`config.mk`:
```
export PLATFORM = asap7
export DESIGN_NAME = debounce_multi
export DESIGN_NICKNAME = d
export VERILOG_FILES = /design/src/rtl/debounce_multi.sv
export SDC_FILE = /design/constraint.sdc
export NUM_CORES = 1
export LEC_CHECK = 0
export ABC_AREA = 1
export BUFFER_PORTS_ARGS = -buffer_cell BUFx2_ASAP7_75t_R
export CAP_MARGIN = 20
export CORE_MARGIN = 1.5
export CORE_UTILIZATION = 56
export CORNER = BC
export CTS_CLUSTER_DIAMETER = 25
export DETAILED_ROUTE_END_ITERATION = 7
export PLACE_DENSITY = 0.78
export SYNTH_ARGS = -nofsm -noshare
export SYNTH_HDL_FRONTEND = slang
export SYNTH_SLANG_ARGS = --single-unit
export TNS_END_PERCENT = 1
```
`constraint.sdc`:
```
# times in ps, capacitances in fF
create_clock -name clk -period 165 [get_ports clk]
set_clock_uncertainty 5 [all_clocks]
set_input_delay 33 -clock clk [delete_from_list [all_inputs] [get_ports clk]]
set_output_delay 33 -clock clk [all_outputs]
set_load 2 [all_outputs]
```
`src/rtl/debounce_multi.sv`:
```
// Multi-channel debouncer. Each channel has a 2-flop synchroniser, a tick-qualified
// stability counter, a registered debounced level and one-cycle rise/fall pulses.
module debounce_multi #(
    parameter int unsigned         CHANNELS     = 4,
    parameter int unsigned         CNT_WIDTH    = 16,
    parameter int unsigned         STABLE_COUNT = 50000,
    parameter logic [CHANNELS-1:0] IDLE_LEVEL   = {CHANNELS{1'b0}}
) (
    input  logic                clk,
    input  logic                reset_n,
    input  logic                tick,
    input  logic [CHANNELS-1:0] din,
    output logic [CHANNELS-1:0] dout,
    output logic [CHANNELS-1:0] rise,
    output logic [CHANNELS-1:0] fall,
    output logic [CHANNELS-1:0] busy
);

    // STABLE_COUNT may equal 2^CNT_WIDTH, so only the terminal value has to fit.
    localparam logic [CNT_WIDTH-1:0] CNT_LAST = CNT_WIDTH'(STABLE_COUNT - 1);

    logic [CHANNELS-1:0]  sync1_q;
    logic [CHANNELS-1:0]  sync2_q;
    logic [CHANNELS-1:0]  dout_q;
    logic [CHANNELS-1:0]  dout_d;
    logic [CHANNELS-1:0]  rise_q;
    logic [CHANNELS-1:0]  fall_q;
    logic [CNT_WIDTH-1:0] cnt_q [CHANNELS];
    logic [CNT_WIDTH-1:0] cnt_d [CHANNELS];

    // Any match restarts the window; a full window of qualifying ticks commits the new level.
    always_comb begin
        dout_d = dout_q;
        cnt_d  = cnt_q;
        for (int i = 0; i < CHANNELS; i++) begin
            if (sync2_q[i] == dout_q[i]) begin
                cnt_d[i] = '0;
            end else if (tick) begin
                if (cnt_q[i] == CNT_LAST) begin
                    dout_d[i] = sync2_q[i];
                    cnt_d[i]  = '0;
                end else begin
                    cnt_d[i] = cnt_q[i] + CNT_WIDTH'(1);
                end
            end
        end
    end

    always_ff @(posedge clk or negedge reset_n) begin
        if (!reset_n) begin
            sync1_q <= IDLE_LEVEL;
            sync2_q <= IDLE_LEVEL;
            dout_q  <= IDLE_LEVEL;
            rise_q  <= '0;
            fall_q  <= '0;
            cnt_q   <= '{default: '0};
        end else begin
            sync1_q <= din;
            sync2_q <= sync1_q;
            dout_q  <= dout_d;
            rise_q  <= dout_d & ~dout_q;
            fall_q  <= ~dout_d & dout_q;
            cnt_q   <= cnt_d;
        end
    end

    assign dout = dout_q;
    assign rise = rise_q;
    assign fall = fall_q;
    assign busy = sync2_q ^ dout_q;

endmodule

```
`asap7_excerpts/config.mk`:
```
# From asap7/config.mk (excerpt)
# The design's config.mk overrides what is set with ?=.
export DONT_USE_CELLS          = *x1p*_ASAP7* *xp*_ASAP7*
export DONT_USE_CELLS          += SDF* ICG*
export PLACE_DENSITY ?= 0.60
export MIN_ROUTING_LAYER       ?= M2
export MIN_CLK_ROUTING_LAYER   ?= M4
export MAX_ROUTING_LAYER       ?= M7
```
`asap7_excerpts/tech.lef`:
```
# From asap7/lef/asap7_tech_1x_201209.lef (excerpt)
LAYER M1
  TYPE ROUTING ;
  DIRECTION VERTICAL ;
  PITCH 0.036 ;
  WIDTH 0.018 ;
END M1
LAYER M2
  TYPE ROUTING ;
  DIRECTION HORIZONTAL ;
  WIDTH 0.018 ;
  PITCH 0.045 0.036 ;
END M2
LAYER M3
  TYPE ROUTING ;
  DIRECTION VERTICAL ;
  PITCH 0.036 ;
  WIDTH 0.018 ;
END M3
LAYER M4
  TYPE ROUTING ;
  DIRECTION HORIZONTAL ;
  PITCH 0.048 ;
  WIDTH 0.024 ;
END M4
LAYER M5
  TYPE ROUTING ;
  DIRECTION VERTICAL ;
  PITCH 0.048 ;
  WIDTH 0.024 ;
END M5
LAYER M6
  TYPE ROUTING ;
  DIRECTION HORIZONTAL ;
  PITCH 0.064 ;
  WIDTH 0.032 ;
END M6
LAYER M7
  TYPE ROUTING ;
  DIRECTION VERTICAL ;
  PITCH 0.064 ;
  WIDTH 0.032 ;
  TYPE ROUTING ;
  DIRECTION VERTICAL ;
END M7
# From asap7/lef/asap7sc7p5t_28_R_1x_220121a.lef (excerpt)
SITE asap7sc7p5t
  CLASS CORE ;
  SIZE 0.054 BY 0.270 ;
END asap7sc7p5t
```
`asap7_excerpts/setRC.tcl`:
```
# From asap7/setRC.tcl (excerpt)
# Resistance in kohm and capacitance in fF, per um of wire. Final timing uses extracted values instead.
set_layer_rc -layer M2 -resistance 4.62311E-02 -capacitance 1.84542E-01
set_layer_rc -layer M3 -resistance 3.63251E-02 -capacitance 1.53955E-01
set_layer_rc -layer M4 -resistance 2.03083E-02 -capacitance 1.89434E-01
set_layer_rc -layer M5 -resistance 1.93005E-02 -capacitance 1.71593E-01
set_layer_rc -layer M6 -resistance 1.18619E-02 -capacitance 1.76146E-01
set_layer_rc -layer M7 -resistance 1.25311E-02 -capacitance 1.47030E-01
set_wire_rc -signal -resistance 3.23151E-02 -capacitance 1.73323E-01
set_wire_rc -clock -resistance 5.13971E-02 -capacitance 1.44549E-01
```
`asap7_excerpts/cells.lib`:
```
/* Excerpt of the cell library that the flow read, with its values unchanged. Cells: for some kinds
   of gate, the type with the most total area after synthesis (run 1). Some cells of the worst setup
   path after layout (run 1) are included. Some of that path's arcs have their delay table, in full.
   The other tables are samples, cut to their first index points. Units and nominal conditions, the
   same in each file, are given once. Other cells, attributes and tables are omitted. */
/* asap7/lib/NLDM/asap7sc7p5t_INVBUF_RVT_FF_nldm_220122.lib.gz */
library (asap7sc7p5t_INVBUF_RVT_FF_nldm_211120) {
  delay_model : table_lookup;
  capacitive_load_unit (1,ff);
  leakage_power_unit : "1pW";
  time_unit : "1ps";
  voltage_unit : "1V";
  input_threshold_pct_fall : 50;
  input_threshold_pct_rise : 50;
  nom_temperature : 0;
  nom_voltage : 0.77;
  output_threshold_pct_fall : 50;
  output_threshold_pct_rise : 50;
  slew_lower_threshold_pct_fall : 10;
  slew_lower_threshold_pct_rise : 10;
  slew_upper_threshold_pct_fall : 90;
  slew_upper_threshold_pct_rise : 90;
  operating_conditions (PVT_0P77V_0C) {
    process : 1;
    temperature : 0;
    voltage : 0.77;
  }
  lu_table_template (delay_template_7x7_x1) {
    variable_1 : input_net_transition;
    variable_2 : total_output_net_capacitance;
  }
  cell (BUFx2_ASAP7_75t_R) {
    area : 0.0729;
    pin (Y) {
      direction : output;
      function : "A";
      max_capacitance : 92.16;
      timing () {
        related_pin : "A";
        timing_sense : positive_unate;
        timing_type : combinational;
        cell_rise (delay_template_7x7_x1) {
          index_1 ("5, 10, 20, 40, 80, 160, 320");
          index_2 ("1.44, 2.88, 5.76, 11.52, 23.04, 46.08, 92.16");
          values ( \
            "12.833, 15.1458, 19.2469, 27.0069, 42.2618, 72.6543, 133.354", \
            "14.375, 16.6819, 20.7855, 28.5441, 43.7948, 74.1835, 134.892", \
            "17.1077, 19.4002, 23.4934, 31.2509, 46.5124, 76.8973, 137.61", \
            "20.8177, 23.184, 27.2907, 35.1222, 50.3904, 80.7705, 141.482", \
            "25.6039, 28.1015, 32.3042, 40.0777, 55.4388, 85.8452, 146.558", \
            "31.6728, 34.398, 38.8072, 46.5747, 61.8341, 92.0182, 152.527", \
            "38.4882, 41.6179, 46.4592, 54.3858, 69.8277, 100.137, 160.306" \
          );
        }
      }
    }
    pin (A) {
      direction : input;
      capacitance : 0.577042;
      rise_capacitance : 0.577042;
      fall_capacitance : 0.576706;
    }
  }
  cell (INVx1_ASAP7_75t_R) {
    area : 0.04374;
    leakage_power () {
      value : 32.6162;
    }
    pin (Y) {
      direction : output;
      function : "!A";
      max_capacitance : 46.08;
    }
    pin (A) {
      direction : input;
      capacitance : 0.683716;
      rise_capacitance : 0.683678;
      fall_capacitance : 0.683716;
    }
  }
}
/* asap7/lib/NLDM/asap7sc7p5t_OA_RVT_FF_nldm_211120.lib.gz */
library (asap7sc7p5t_OA_RVT_FF_nldm_211120) {
  cell (OAI21x1_ASAP7_75t_R) {
    area : 0.11664;
    leakage_power () {
      value : 91.5746;
    }
    pin (Y) {
      direction : output;
      function : "(!A1 * !A2) + (!B)";
      max_capacitance : 46.08;
    }
    pin (A1) {
      direction : input;
      capacitance : 1.23921;
      rise_capacitance : 1.23921;
      fall_capacitance : 1.22492;
    }
    pin (A2) {
      direction : input;
      capacitance : 1.07892;
      rise_capacitance : 1.07761;
      fall_capacitance : 1.07892;
    }
    pin (B) {
      direction : input;
      capacitance : 1.37889;
      rise_capacitance : 1.37827;
      fall_capacitance : 1.37889;
    }
  }
}
/* asap7/lib/NLDM/asap7sc7p5t_SIMPLE_RVT_FF_nldm_211120.lib.gz */
library (asap7sc7p5t_SIMPLE_RVT_FF_nldm_250407) {
  lu_table_template (delay_template_7x7) {
    variable_1 : input_net_transition;
    variable_2 : total_output_net_capacitance;
  }
  cell (NAND2x1_ASAP7_75t_R) {
    area : 0.08748;
    cell_leakage_power : 73.0228;
    leakage_power () {
      value : 73.0228;
    }
    pin (Y) {
      direction : output;
      function : "(!A) + (!B)";
      max_capacitance : 46.08;
    }
    pin (A) {
      direction : input;
      capacitance : 1.07898;
      rise_capacitance : 1.07898;
      fall_capacitance : 1.04531;
    }
    pin (B) {
      direction : input;
      capacitance : 1.08055;
      rise_capacitance : 1.07894;
      fall_capacitance : 1.08055;
    }
  }
  cell (NOR2x1_ASAP7_75t_R) {
    area : 0.08748;
    cell_leakage_power : 45.8729;
    leakage_power () {
      value : 45.8729;
    }
    pin (Y) {
      direction : output;
      function : "(!A * !B)";
      max_capacitance : 46.08;
    }
    pin (A) {
      direction : input;
      capacitance : 1.08944;
      rise_capacitance : 1.05275;
      fall_capacitance : 1.08944;
    }
    pin (B) {
      direction : input;
      capacitance : 1.10419;
      rise_capacitance : 1.10419;
      fall_capacitance : 1.10223;
    }
  }
  cell (XOR2x2_ASAP7_75t_R) {
    area : 0.16038;
    pin (Y) {
      direction : output;
      function : "(A * !B) + (!A * B)";
      max_capacitance : 92.16;
      timing () {
        related_pin : "B";
        timing_sense : non_unate;
        timing_type : combinational;
        cell_rise (delay_template_7x7) {
          index_1 ("5, 10, 20, 40, 80, 160, 320");
          index_2 ("1.44, 2.88, 5.76, 11.52, 23.04, 46.08, 92.16");
          values ( \
            "23.7563, 26.3745, 30.8549, 38.8895, 54.2573, 84.6917, 145.422", \
            "25.3921, 28.0178, 32.4869, 40.5247, 55.8974, 86.3347, 147.082", \
            "28.3523, 30.9757, 35.4471, 43.4804, 58.8523, 89.293, 150.045", \
            "32.7811, 35.3928, 39.8584, 47.8967, 63.2699, 93.7107, 154.458", \
            "39.2371, 41.8523, 46.3264, 54.3679, 69.7531, 100.177, 160.907", \
            "48.7828, 51.403, 55.8866, 63.9474, 79.327, 109.777, 170.522", \
            "63.5591, 66.2051, 70.6985, 78.7952, 94.2042, 124.651, 185.44" \
          );
        }
      }
    }
    pin (A) {
      direction : input;
      capacitance : 0.995826;
      rise_capacitance : 0.918719;
      fall_capacitance : 0.995826;
    }
    pin (B) {
      direction : input;
      capacitance : 1.08174;
      rise_capacitance : 1.08174;
      fall_capacitance : 1.0752;
    }
  }
}
/* asap7/lib/NLDM/asap7sc7p5t_SEQ_RVT_FF_nldm_220123.lib */
library (asap7sc7p5t_SEQ_RVT_FF_nldm_220123) {
  lu_table_template (delay_template_7x7) {
    variable_1 : input_net_transition;
    variable_2 : total_output_net_capacitance;
  }
  power_lut_template (passive_power_template_7x1) {
    variable_1 : input_transition_time;
  }
  cell (DFFASRHQNx1_ASAP7_75t_R) {
    area : 0.37908;
    leakage_power () {
      value : 190.671;
    }
    pin (QN) {
      direction : output;
      function : "IQN";
      max_capacitance : 46.08;
      timing () {
        related_pin : "CLK";
        timing_sense : non_unate;
        timing_type : rising_edge;
        cell_fall (delay_template_7x7) {
          index_1 ("5, 10, 20, 40, 80, 160, 320");
          index_2 ("0.72, 1.44, 2.88, 5.76, 11.52, 23.04, 46.08");
          values ( \
            "36.5224, 40.4407, 46.7566, 56.3899, 71.9257, 99.6584, 153.253", \
            "38.0546, 41.9779, 48.2945, 57.9249, 73.4601, 101.169, 154.744", \
            "40.8568, 44.7739, 51.0991, 60.73, 76.2625, 103.966, 157.508", \
            "45.0069, 48.9207, 55.2367, 64.8754, 80.4174, 108.155, 161.747", \
            "50.5199, 54.4289, 60.7485, 70.3828, 85.9414, 113.695, 167.257", \
            "57.7569, 61.6462, 67.9493, 77.5765, 93.1119, 120.851, 174.49", \
            "66.8251, 70.6945, 76.9778, 86.5942, 102.135, 129.85, 183.41" \
          );
        }
      }
    }
    pin (CLK) {
      direction : input;
      capacitance : 0.503152;
      rise_capacitance : 0.503152;
      fall_capacitance : 0.502958;
      internal_power () {
        when : "(!D * !RESETN * !SETN * !QN)";
        rise_power (passive_power_template_7x1) {
          index_1 ("5, 10");
          values ( \
            "0.3345, 0.32966" \
          );
        }
      }
    }
    pin (D) {
      direction : input;
      capacitance : 0.623429;
      rise_capacitance : 0.623429;
      fall_capacitance : 0.620511;
    }
    pin (RESETN) {
      direction : input;
      capacitance : 0.802909;
      rise_capacitance : 0.802909;
      fall_capacitance : 0.800303;
    }
    pin (SETN) {
      direction : input;
      capacitance : 1.16446;
      rise_capacitance : 1.16211;
      fall_capacitance : 1.16446;
    }
    ff (IQN,IQNN) {
      clear : "!SETN";
      clocked_on : "CLK";
      next_state : "!D";
      preset : "!RESETN";
    }
  }
}
```
; The excerpt's cells in the synthesized netlist (run 1)
[synth_cell_usage]
columns = cell, n, total_area_um2
row1 = DFFASRHQNx1, 84, 31.843
row2 = NAND2x1, 102, 8.923
row3 = NOR2x1, 95, 8.311
row4 = OAI21x1, 39, 4.549
row5 = INVx1, 83, 3.630
row6 = XOR2x2, 11, 1.764
row7 = BUFx2, 6, 0.437
row8 = types not in the excerpt (25), 162, 19.318
row9 = total, 582, 78.776

; Slew, load and delay along the final worst setup path (run 1)
; With extracted wires. A load is pins plus wire; the timer also models wire resistance, so a delay can differ from the table's value at that load.
[layout_path_start]
path_kind = reg2out
launch_clock_arrival_ps = 49.1
[layout_arcs]
columns = cell, arc, edge_in_out, input_wire_delay_ps, input_slew_ps, fanout, output_load_fF, cell_delay_ps, t_out_ps
row1 = DFFASRHQNx1, CLK to QN, rise to fall, 0.0, 20.6, 2, 2.04, 47.5, 96.6
row2 = XOR2x2, B to Y, fall to rise, 0.2, 22.9, 2, 1.58, 29.2, 125.9
row3 = BUFx3, A to Y, rise to rise, 0.2, 9.5, 5, 6.73, 17.8, 143.9
row4 = BUFx2, A to Y, rise to rise, 1.3, 17.8, 1, 2.20, 17.6, 162.8
[layout_capture]
arrival_ps = 163.1
required_time_ps = 127.0
slack_ps = -36.1

==> results by group, run 1 <==
Outcome
  – Status: complete, but fails checks
  – Failing checks: negative setup slack

Route
  – Post-DR vias/cell: 6.04
  – Initial DRC count: 119
  – DR pass1 iterations: 3
  – DRT Wirelength: about 1400 um
  – Number of remaining DRC errors: 0
  – DRT antenna net count: 0
  – Average wire per standard cell: 1.54 um
  – Routed vias: about 5500

Global route
  – First-pass GRT wire length: 2410 um
  – Congestion Overflow GR: 0
  – Largest net degree at the start of global routing: 64
  – All-Layer GR Usage: approximately 8.1%
  – Vias in the first global route: 5363

Finish
  – Area Overhead vs Synth: 28.7%
  – Share of layout cells above drive strength 1: between 30% and 40%
  – Filler cells: between 600 and 700
  – Most frequent cells in the layout: BUFx3 (116), NAND2x1 (96), NOR2x1 (90)
  – Final #Nets: 833
  – Ant diodes: 0
  – Non-Filler Instances: 917
  – Commonest non-fill, non-tap cell in the layout: BUFx3

STA
  – Final hold violation count: 0
  – Fin crit share: 122%
  – Final setup fails: 57
  – F_max: 4.97 GHz
  – Min Clock Period, post-route: between 200 and 250 ps
  – Hold Slack: 1.25 ps
  – Max Slew Vio Count: 0
  – Worst-margin pin slew: 103 ps
  – Slew HR: 67.7%
  – Setup ws final: -36.1 ps
  – RSZ-0062 raised after global routing: true

Power
  – Power per cell area: 12700 mW/mm^2
  – Pleak: 57.2 nW
  – Maximum VDD drop: 5.97 mV

Floorplanning
  – Die area: around 220 um^2
  – Row count: between 40 and 50
  – Core area: 137 um^2
  – Initial core utilization: 57.4%
  – Die height: 14.9 um
  – Chip Width: 14.9 um
  – I/O Pins: 23

Synth
  – Synth Register Bits: 84
  – Warnings from Yosys: 1
  – Synth cell types: 32
  – Synthesized area per cell: 0.135 um^2
  – Syn Inst Count: 582
  – Cell Area, Synth: just under 80 um^2
  – Sequential-to-total area share from yosys stat: 40.4%

Worst setup path
  – WP data arrival: 163 ps
  – Req. time, crit path: 127 ps
  – Crit Path Category: reg2out
  – Peak fanout along the critical path: 5
  – Type of origin of the critical path: register
  – Crit path capture type: output port

Place
  – Cells after DPL: 876
  – Dpl hpwl: 1070 um
  – GP Congestion: 0.526
  – IO Port Bufs: 22

Clocking
  – CTS tree: done
  – CTS clk-pin slew, worst paths: 21 ps
  – H-tree lvl count: 3
  – Clk root buf: BUFx4
  – Clock Sinks: 84
  – CTS max path bufs: 2
  – Number of CTS-inserted buffers: 9
  – Worst skew pair latency: 50 ps

Worst hold path
  – Hold Crit Class: in2async

Job
  – Max cap viols: 0
-- synth_stat cells --
cell type / n / area (um^2)
NOR2x2: 9 / 1.31
NAND3x1: 18 / 2.89
OR4x1: 5 / 0.510
AND3x1: 16 / 1.40
BUFx3: 5 / 0.437
NOR2x1: 95 / 8.31
OAI21x1: 39 / 4.55
INVx1: 83 / 3.63
OA21x2: 11 / 1.12
BUFx6f: 1 / 0.146
DFFASRHQNx1: 84 / 31.8
OR3x1: 1 / 0.0875
BUFx2: 6 / 0.437
AOI221x1: 1 / 0.204
INVx4: 1 / 0.0875
NAND2x2: 4 / 0.583
NAND2x1: 102 / 8.92
XOR2x2: 11 / 1.76
INVx2: 4 / 0.233
AND4x1: 1 / 0.102
OA211x2: 3 / 0.350
INVx3: 1 / 0.0729
XNOR2x2: 3 / 0.481
OR2x2: 3 / 0.262
NOR3x1: 19 / 3.05
AOI211x1: 4 / 0.700
TIEHIx1: 1 / 0.0437
AND2x2: 23 / 2.01
AO21x1: 7 / 0.612
NAND3x2: 1 / 0.292
BUFx4f: 1 / 0.117
AOI21x1: 19 / 2.22
-- cell type report --
class | instances | area, um^2 | share of cell area [%]
tie cells | 84 | 3.67 | 3.62
flip-flops and latches | 84 | 31.8 | 31.4
well taps | 86 | 2.51 | 2.47
inverters | 89 | 4.26 | 4.20
repair buffers | 163 | 14.9 | 14.7
multi-input cells | 395 | 42.5 | 41.9
clock buffers | 10 | 1.15 | 1.14
clock inverters | 6 | 0.554 | 0.547
-- critical path, cell delays in order (launching register included) --
cell and delay (ps):
DFFASRHQNx1 47, XOR2x2 29, BUFx3 18, BUFx2 18
-- metrics by stage --
stage	worst slack (ps)	area, um^2	setup TNS (ps)	utilization, %	power, mW
3_3_place_gp	-4.78	96.1	-79.8	70.0	0.778
4_1_cts	-37.0	101	-447	73.4	1.29
3_5_place_dp	-8.65	96.1	-156	70.0	0.782
6_report	-36.1	101	-513	73.8	1.29
5_1_grt	-42.1	101	-824	73.8	1.33
2_1_floorplan	-15.6	82.5	-404	-	0.708
-- per-layer routing --
layer,global-route usage [%],wire (um),vias to the layer above
M1,-,-,2209
M2,17.5,525,3092
M3,17.7,769,209
M4,1.53,93,28
M5,2.09,24,0
M6,0,0,0
M7,0,0,-
-- path summary, 6_finish.rpt --
path,endpoint,cells past startpoint,slack (ps),from
worst max-delay path,busy[0],3,-36,sync2_q[0]$_DFF_PN0_
worst min-delay path,sync2_q[3]$_DFF_PN0_,3,1,reset_n
worst max register to register,cnt_q[56]$_DFFE_PN0P_,7,-19,sync2_q[0]$_DFF_PN0_
worst min register to register,sync2_q[2]$_DFF_PN0_,1,25,sync1_q[2]$_DFF_PN0_
max in group asynchronous,cnt_q[27]$_DFFE_PN0P_,3,118,reset_n
min in group clk,sync1_q[1]$_DFF_PN0_,4,11,din[1]
-- where the power goes --
part / total, mW / switching [mW] / internal [mW] / leakage (nW)
sequential: 0.515 / 0.0256 / 0.490 / 8.61
clock: 0.502 / 0.304 / 0.197 / 1.34
combinational: 0.275 / 0.161 / 0.114 / 47.2
-- cells by family after synthesis --
group	Yosys count	share of synthesized area [%]
buffers and inverters	102	6.55
AND/OR/NAND/NOR	297	37.7
other	1	0.0555
flip-flops	84	40.4
AO/OA/AOI/OAI	84	12.4
XOR/XNOR	14	2.85
-- registers in the layout, summed over array words and instances, names as in the netlist --
signal,cells
rise,4
sync1_q,4
cnt_q,64
sync2_q,4
fall,4
dout,4
-- repair_timing --
action                                  CTS  global route
endpoints found under the hold margin    38             0
hold buffers                             13             0
gates resized for setup                  40             8
pin swaps                                23             8
setup buffers                             9             3
endpoints found under the setup margin   64            68
(Power assumes the default switching activity.)
==> inputs of run 2 (changes only) <==
==> constraint.sdc (replaced) <==
# times in ps, capacitances in fF
create_clock -name clk -period 165 [get_ports clk]
set_clock_uncertainty 5 [all_clocks]
set_input_delay 33 -clock clk [delete_from_list [all_inputs] [get_ports clk]]
set_output_delay 33 -clock clk [all_outputs]
set_load 0.5 [all_outputs]
==> run 2 against run 1 <==
  * The flow still finishes with violations (negative setup slack)
  * Setup slack better by 6.6 ps
  * Via count is 1.5% lower
  * Die area stayed put
  * Critical endpoint unchanged
  * Largest power group unchanged
==> results by group, run 2 (synthesis results as in run 1) <==
Clocking
  – CTS max path bufs: 2 (unchanged)
  – Worst skew pair latency: 49 ps (was 50 ps)
  – CTS clk-pin slew, worst paths: 19 ps (was 21 ps)
  – Number of CTS-inserted buffers: 9 (unchanged)
  – CTS tree: done (unchanged)
  – Clk root buf: BUFx4 (unchanged)
  – H-tree lvl count: 3 (unchanged)
  – Clock Sinks: 84 (unchanged)

Floorplanning
  – Die area: 221 um^2 (unchanged)
  – I/O Pins: 23 (unchanged)
  – Initial core utilization: 57.4% (unchanged)
  – Chip Width: 14.9 um (unchanged)
  – Die height: 14.9 um (unchanged)
  – Core area: 137 um^2 (unchanged)
  – Row count: 43 (unchanged)

Finish
  – Final #Nets: 824 (was 833)
  – Most frequent cells in the layout: BUFx3 (109), NAND2x1 (95), NOR2x1 (91) (was BUFx3 (116), NAND2x1 (96), NOR2x1 (90))
  – Ant diodes: 0 (unchanged)
  – Register name with the most flops: cnt_q (unchanged)
  – Share of layout cells above drive strength 1: 32.1% (was 33.1%)
  – Number of flip-flops in the largest register: 64 (unchanged)
  – Filler cells: 687 (was 668)
  – Area Overhead vs Synth: 27.1% (was 28.7%)
  – Commonest non-fill, non-tap cell in the layout: BUFx3 (unchanged)
  – Post-route cell area: 100 um^2 (was 101 um^2)

Worst setup path
  – Most frequent CP cell: BUFx6f
  – Crit path capture type: output port (unchanged)
  – CP endpoint: busy[0] (unchanged)
  – CP Cell Sequence: XOR2x2 -> BUFx6f -> BUFx6f (was XOR2x2 -> BUFx3 -> BUFx2)
  – Crit Path Category: reg2out (unchanged)
  – CP Launch Point: sync2_q[0]$_DFF_PN0_ (unchanged)
  – Worst path depth: 3 (unchanged)
  – R2R depth: 7 (unchanged)
  – Type of origin of the critical path: register (unchanged)
  – R2r startpoint: dout[1]$_DFF_PN0_ (was sync2_q[0]$_DFF_PN0_)
  – Slowest stage delay, CP: 46 ps (was 47 ps)
  – WP data arrival: 157 ps (was 163 ps)
  – Reg2reg setup slack: -13 ps (was -19 ps)
  – Worst path bufs/invs: 2 (unchanged)
  – Crit-path leading delay family: flip-flops (unchanged)
  – CP max-delay cell: DFFASRHQNx1 (unchanged)
  – Peak fanout along the critical path: 7 (was 5)
  – Req. time, crit path: 127 ps (about the same)
  – Terminus of the critical flop-to-flop path: cnt_q[40]$_DFFE_PN0P_ (was cnt_q[56]$_DFFE_PN0P_)

Power
  – Pleak: 55.1 nW (was 57.2 nW)
  – Maximum VDD drop: 5.37 mV (was 5.97 mV)
  – Power per cell area: 12500 mW/mm^2 (was 12700 mW/mm^2)
  – Total power: 1.25 mW (was 1.29 mW)

STA
  – RSZ-0062 raised after global routing: true (unchanged)
  – Fin crit share: 118% (was 122%)
  – Min Clock Period, post-route: 195 ps (was 201 ps)
  – Final TNS setup: -347 ps (was -513 ps)
  – Final setup fails: 48 (was 57)
  – Max Slew Vio Count: 0 (unchanged)
  – F_max: 5.14 GHz (was 4.97 GHz)
  – Worst-margin pin slew: 56.9 ps (was 103 ps)
  – Slew HR: 82.2% (was 67.7%)
  – Setup ws final: -29.5 ps (was -36.1 ps)
  – Final hold violation count: 0 (unchanged)

Global route
  – First-pass GRT wire length: 2420 um (was 2410 um)
  – Vias in the first global route: 5392 (was 5363)
  – All-Layer GR Usage: 8.17% (was 8.05%)
  – Largest net degree at the start of global routing: 25 (was 64)
  – Congestion Overflow GR: 0 (unchanged)

Route
  – Average wire per standard cell: 1.55 um (was 1.54 um)
  – Initial DRC count: 99 (was 119)
  – Routed vias: 5457 (was 5538)
  – DRT Wirelength: 1400 um (was 1410 um)
  – DR pass1 iterations: 3 (unchanged)
  – DRT antenna net count: 0 (unchanged)
  – Post-DR vias/cell: 6.01 (was 6.04)
  – Number of remaining DRC errors: 0 (unchanged)

Worst hold path
  – Worst Hold Launch: din[1]
  – Hold Crit Class: in2reg (was in2async)

Place
  – Post-DP Area: 96.0 um^2 (was 96.1 um^2)
  – Dpl hpwl: 1110 um (was 1070 um)
  – Worst slack, placed: -8.63 ps (was -8.65 ps)
  – GP Congestion: 0.501 (was 0.526)
  – IO Port Bufs: 22 (unchanged)

Job
  – Max cap viols: 0 (unchanged)

Outcome
  – Failing checks: negative setup slack (unchanged)
  – Status: complete, but fails checks (unchanged)
[run 2: changes by cell type in the layout (fill, tap and decap cells not counted), sizes merged]
cell,delta
BUF,-6
INV,-3
[run 2: how the worst min path moves through the flow]
stage	cells past startpoint	slack (ps)	endpoint
detailed placement	1	26	sync2_q[3]$_DFF_PN0_
finish	3	3	sync1_q[1]$_DFF_PN0_
global route	3	0.3	sync1_q[1]$_DFF_PN0_
floorplan	0	11	cnt_q[0]$_DFFE_PN0P_
CTS	3	0.3	sync1_q[1]$_DFF_PN0_
global placement	1	26	sync2_q[3]$_DFF_PN0_
[run 2: tightest hold or removal path, delay by kind of cell]
kind / cells / cell delay (ps)
buffers and inverters: 3 / 36
[run 2: power breakdown]
| group | total [mW] | switching, mW | internal (mW) | leakage [nW] |
|---|---|---|---|---|
| Combinational | 0.278 | 0.163 | 0.116 | 45.4 |
| Clock | 0.457 | 0.265 | 0.192 | 1.15 |
| Sequential | 0.516 | 0.0250 | 0.491 | 8.61 |
| Total | 1.25 | 0.452 | 0.798 | 55.1 |
[run 2: layout make-up]
type                    instances  area (um^2)  share of cell area [%]
tie cells                      84         3.67                    3.67
inverters                      89         4.18                    4.18
clock buffers                  13         1.31                    1.31
repair buffers                154         14.0                    13.9
clock inverters                 3        0.248                   0.248
multi-input cells             395         42.4                    42.3
flip-flops and latches         84         31.8                    31.8
well taps                      86         2.51                    2.50
[run 2: metrics by stage]
| step | utilization [%] | hold WS [ps] | cells |
|---|---|---|---|
| 2_1_floorplan | - | 11.1 | 665 |
| 3_3_place_gp | 69.9 | 26.0 | 873 |
| 3_5_place_dp | 69.9 | 26.2 | 873 |
| 4_1_cts | 72.8 | 0.310 | 908 |
| 5_1_grt | 72.9 | 0.346 | 908 |
| 6_report | 72.9 | 2.60 | 908 |
[run 2: routing by layer]
metal / GRT usage (%) / wire [um]
M2: 17.7 / 514
M3: 18.1 / 766
M4: 1.44 / 93
M5: 2.09 / 29
M6: 0 / 0
M7: 0 / 0
[run 2: timing repair]
item / 4_1_cts / 5_1_grt
endpoints found under the hold margin: 20 / 0
endpoints found under the setup margin: 57 / 67
setup buffers: 5 / 0
hold buffers: 14 / 0
pin swaps: 20 / 10
resized for setup: 30 / 5
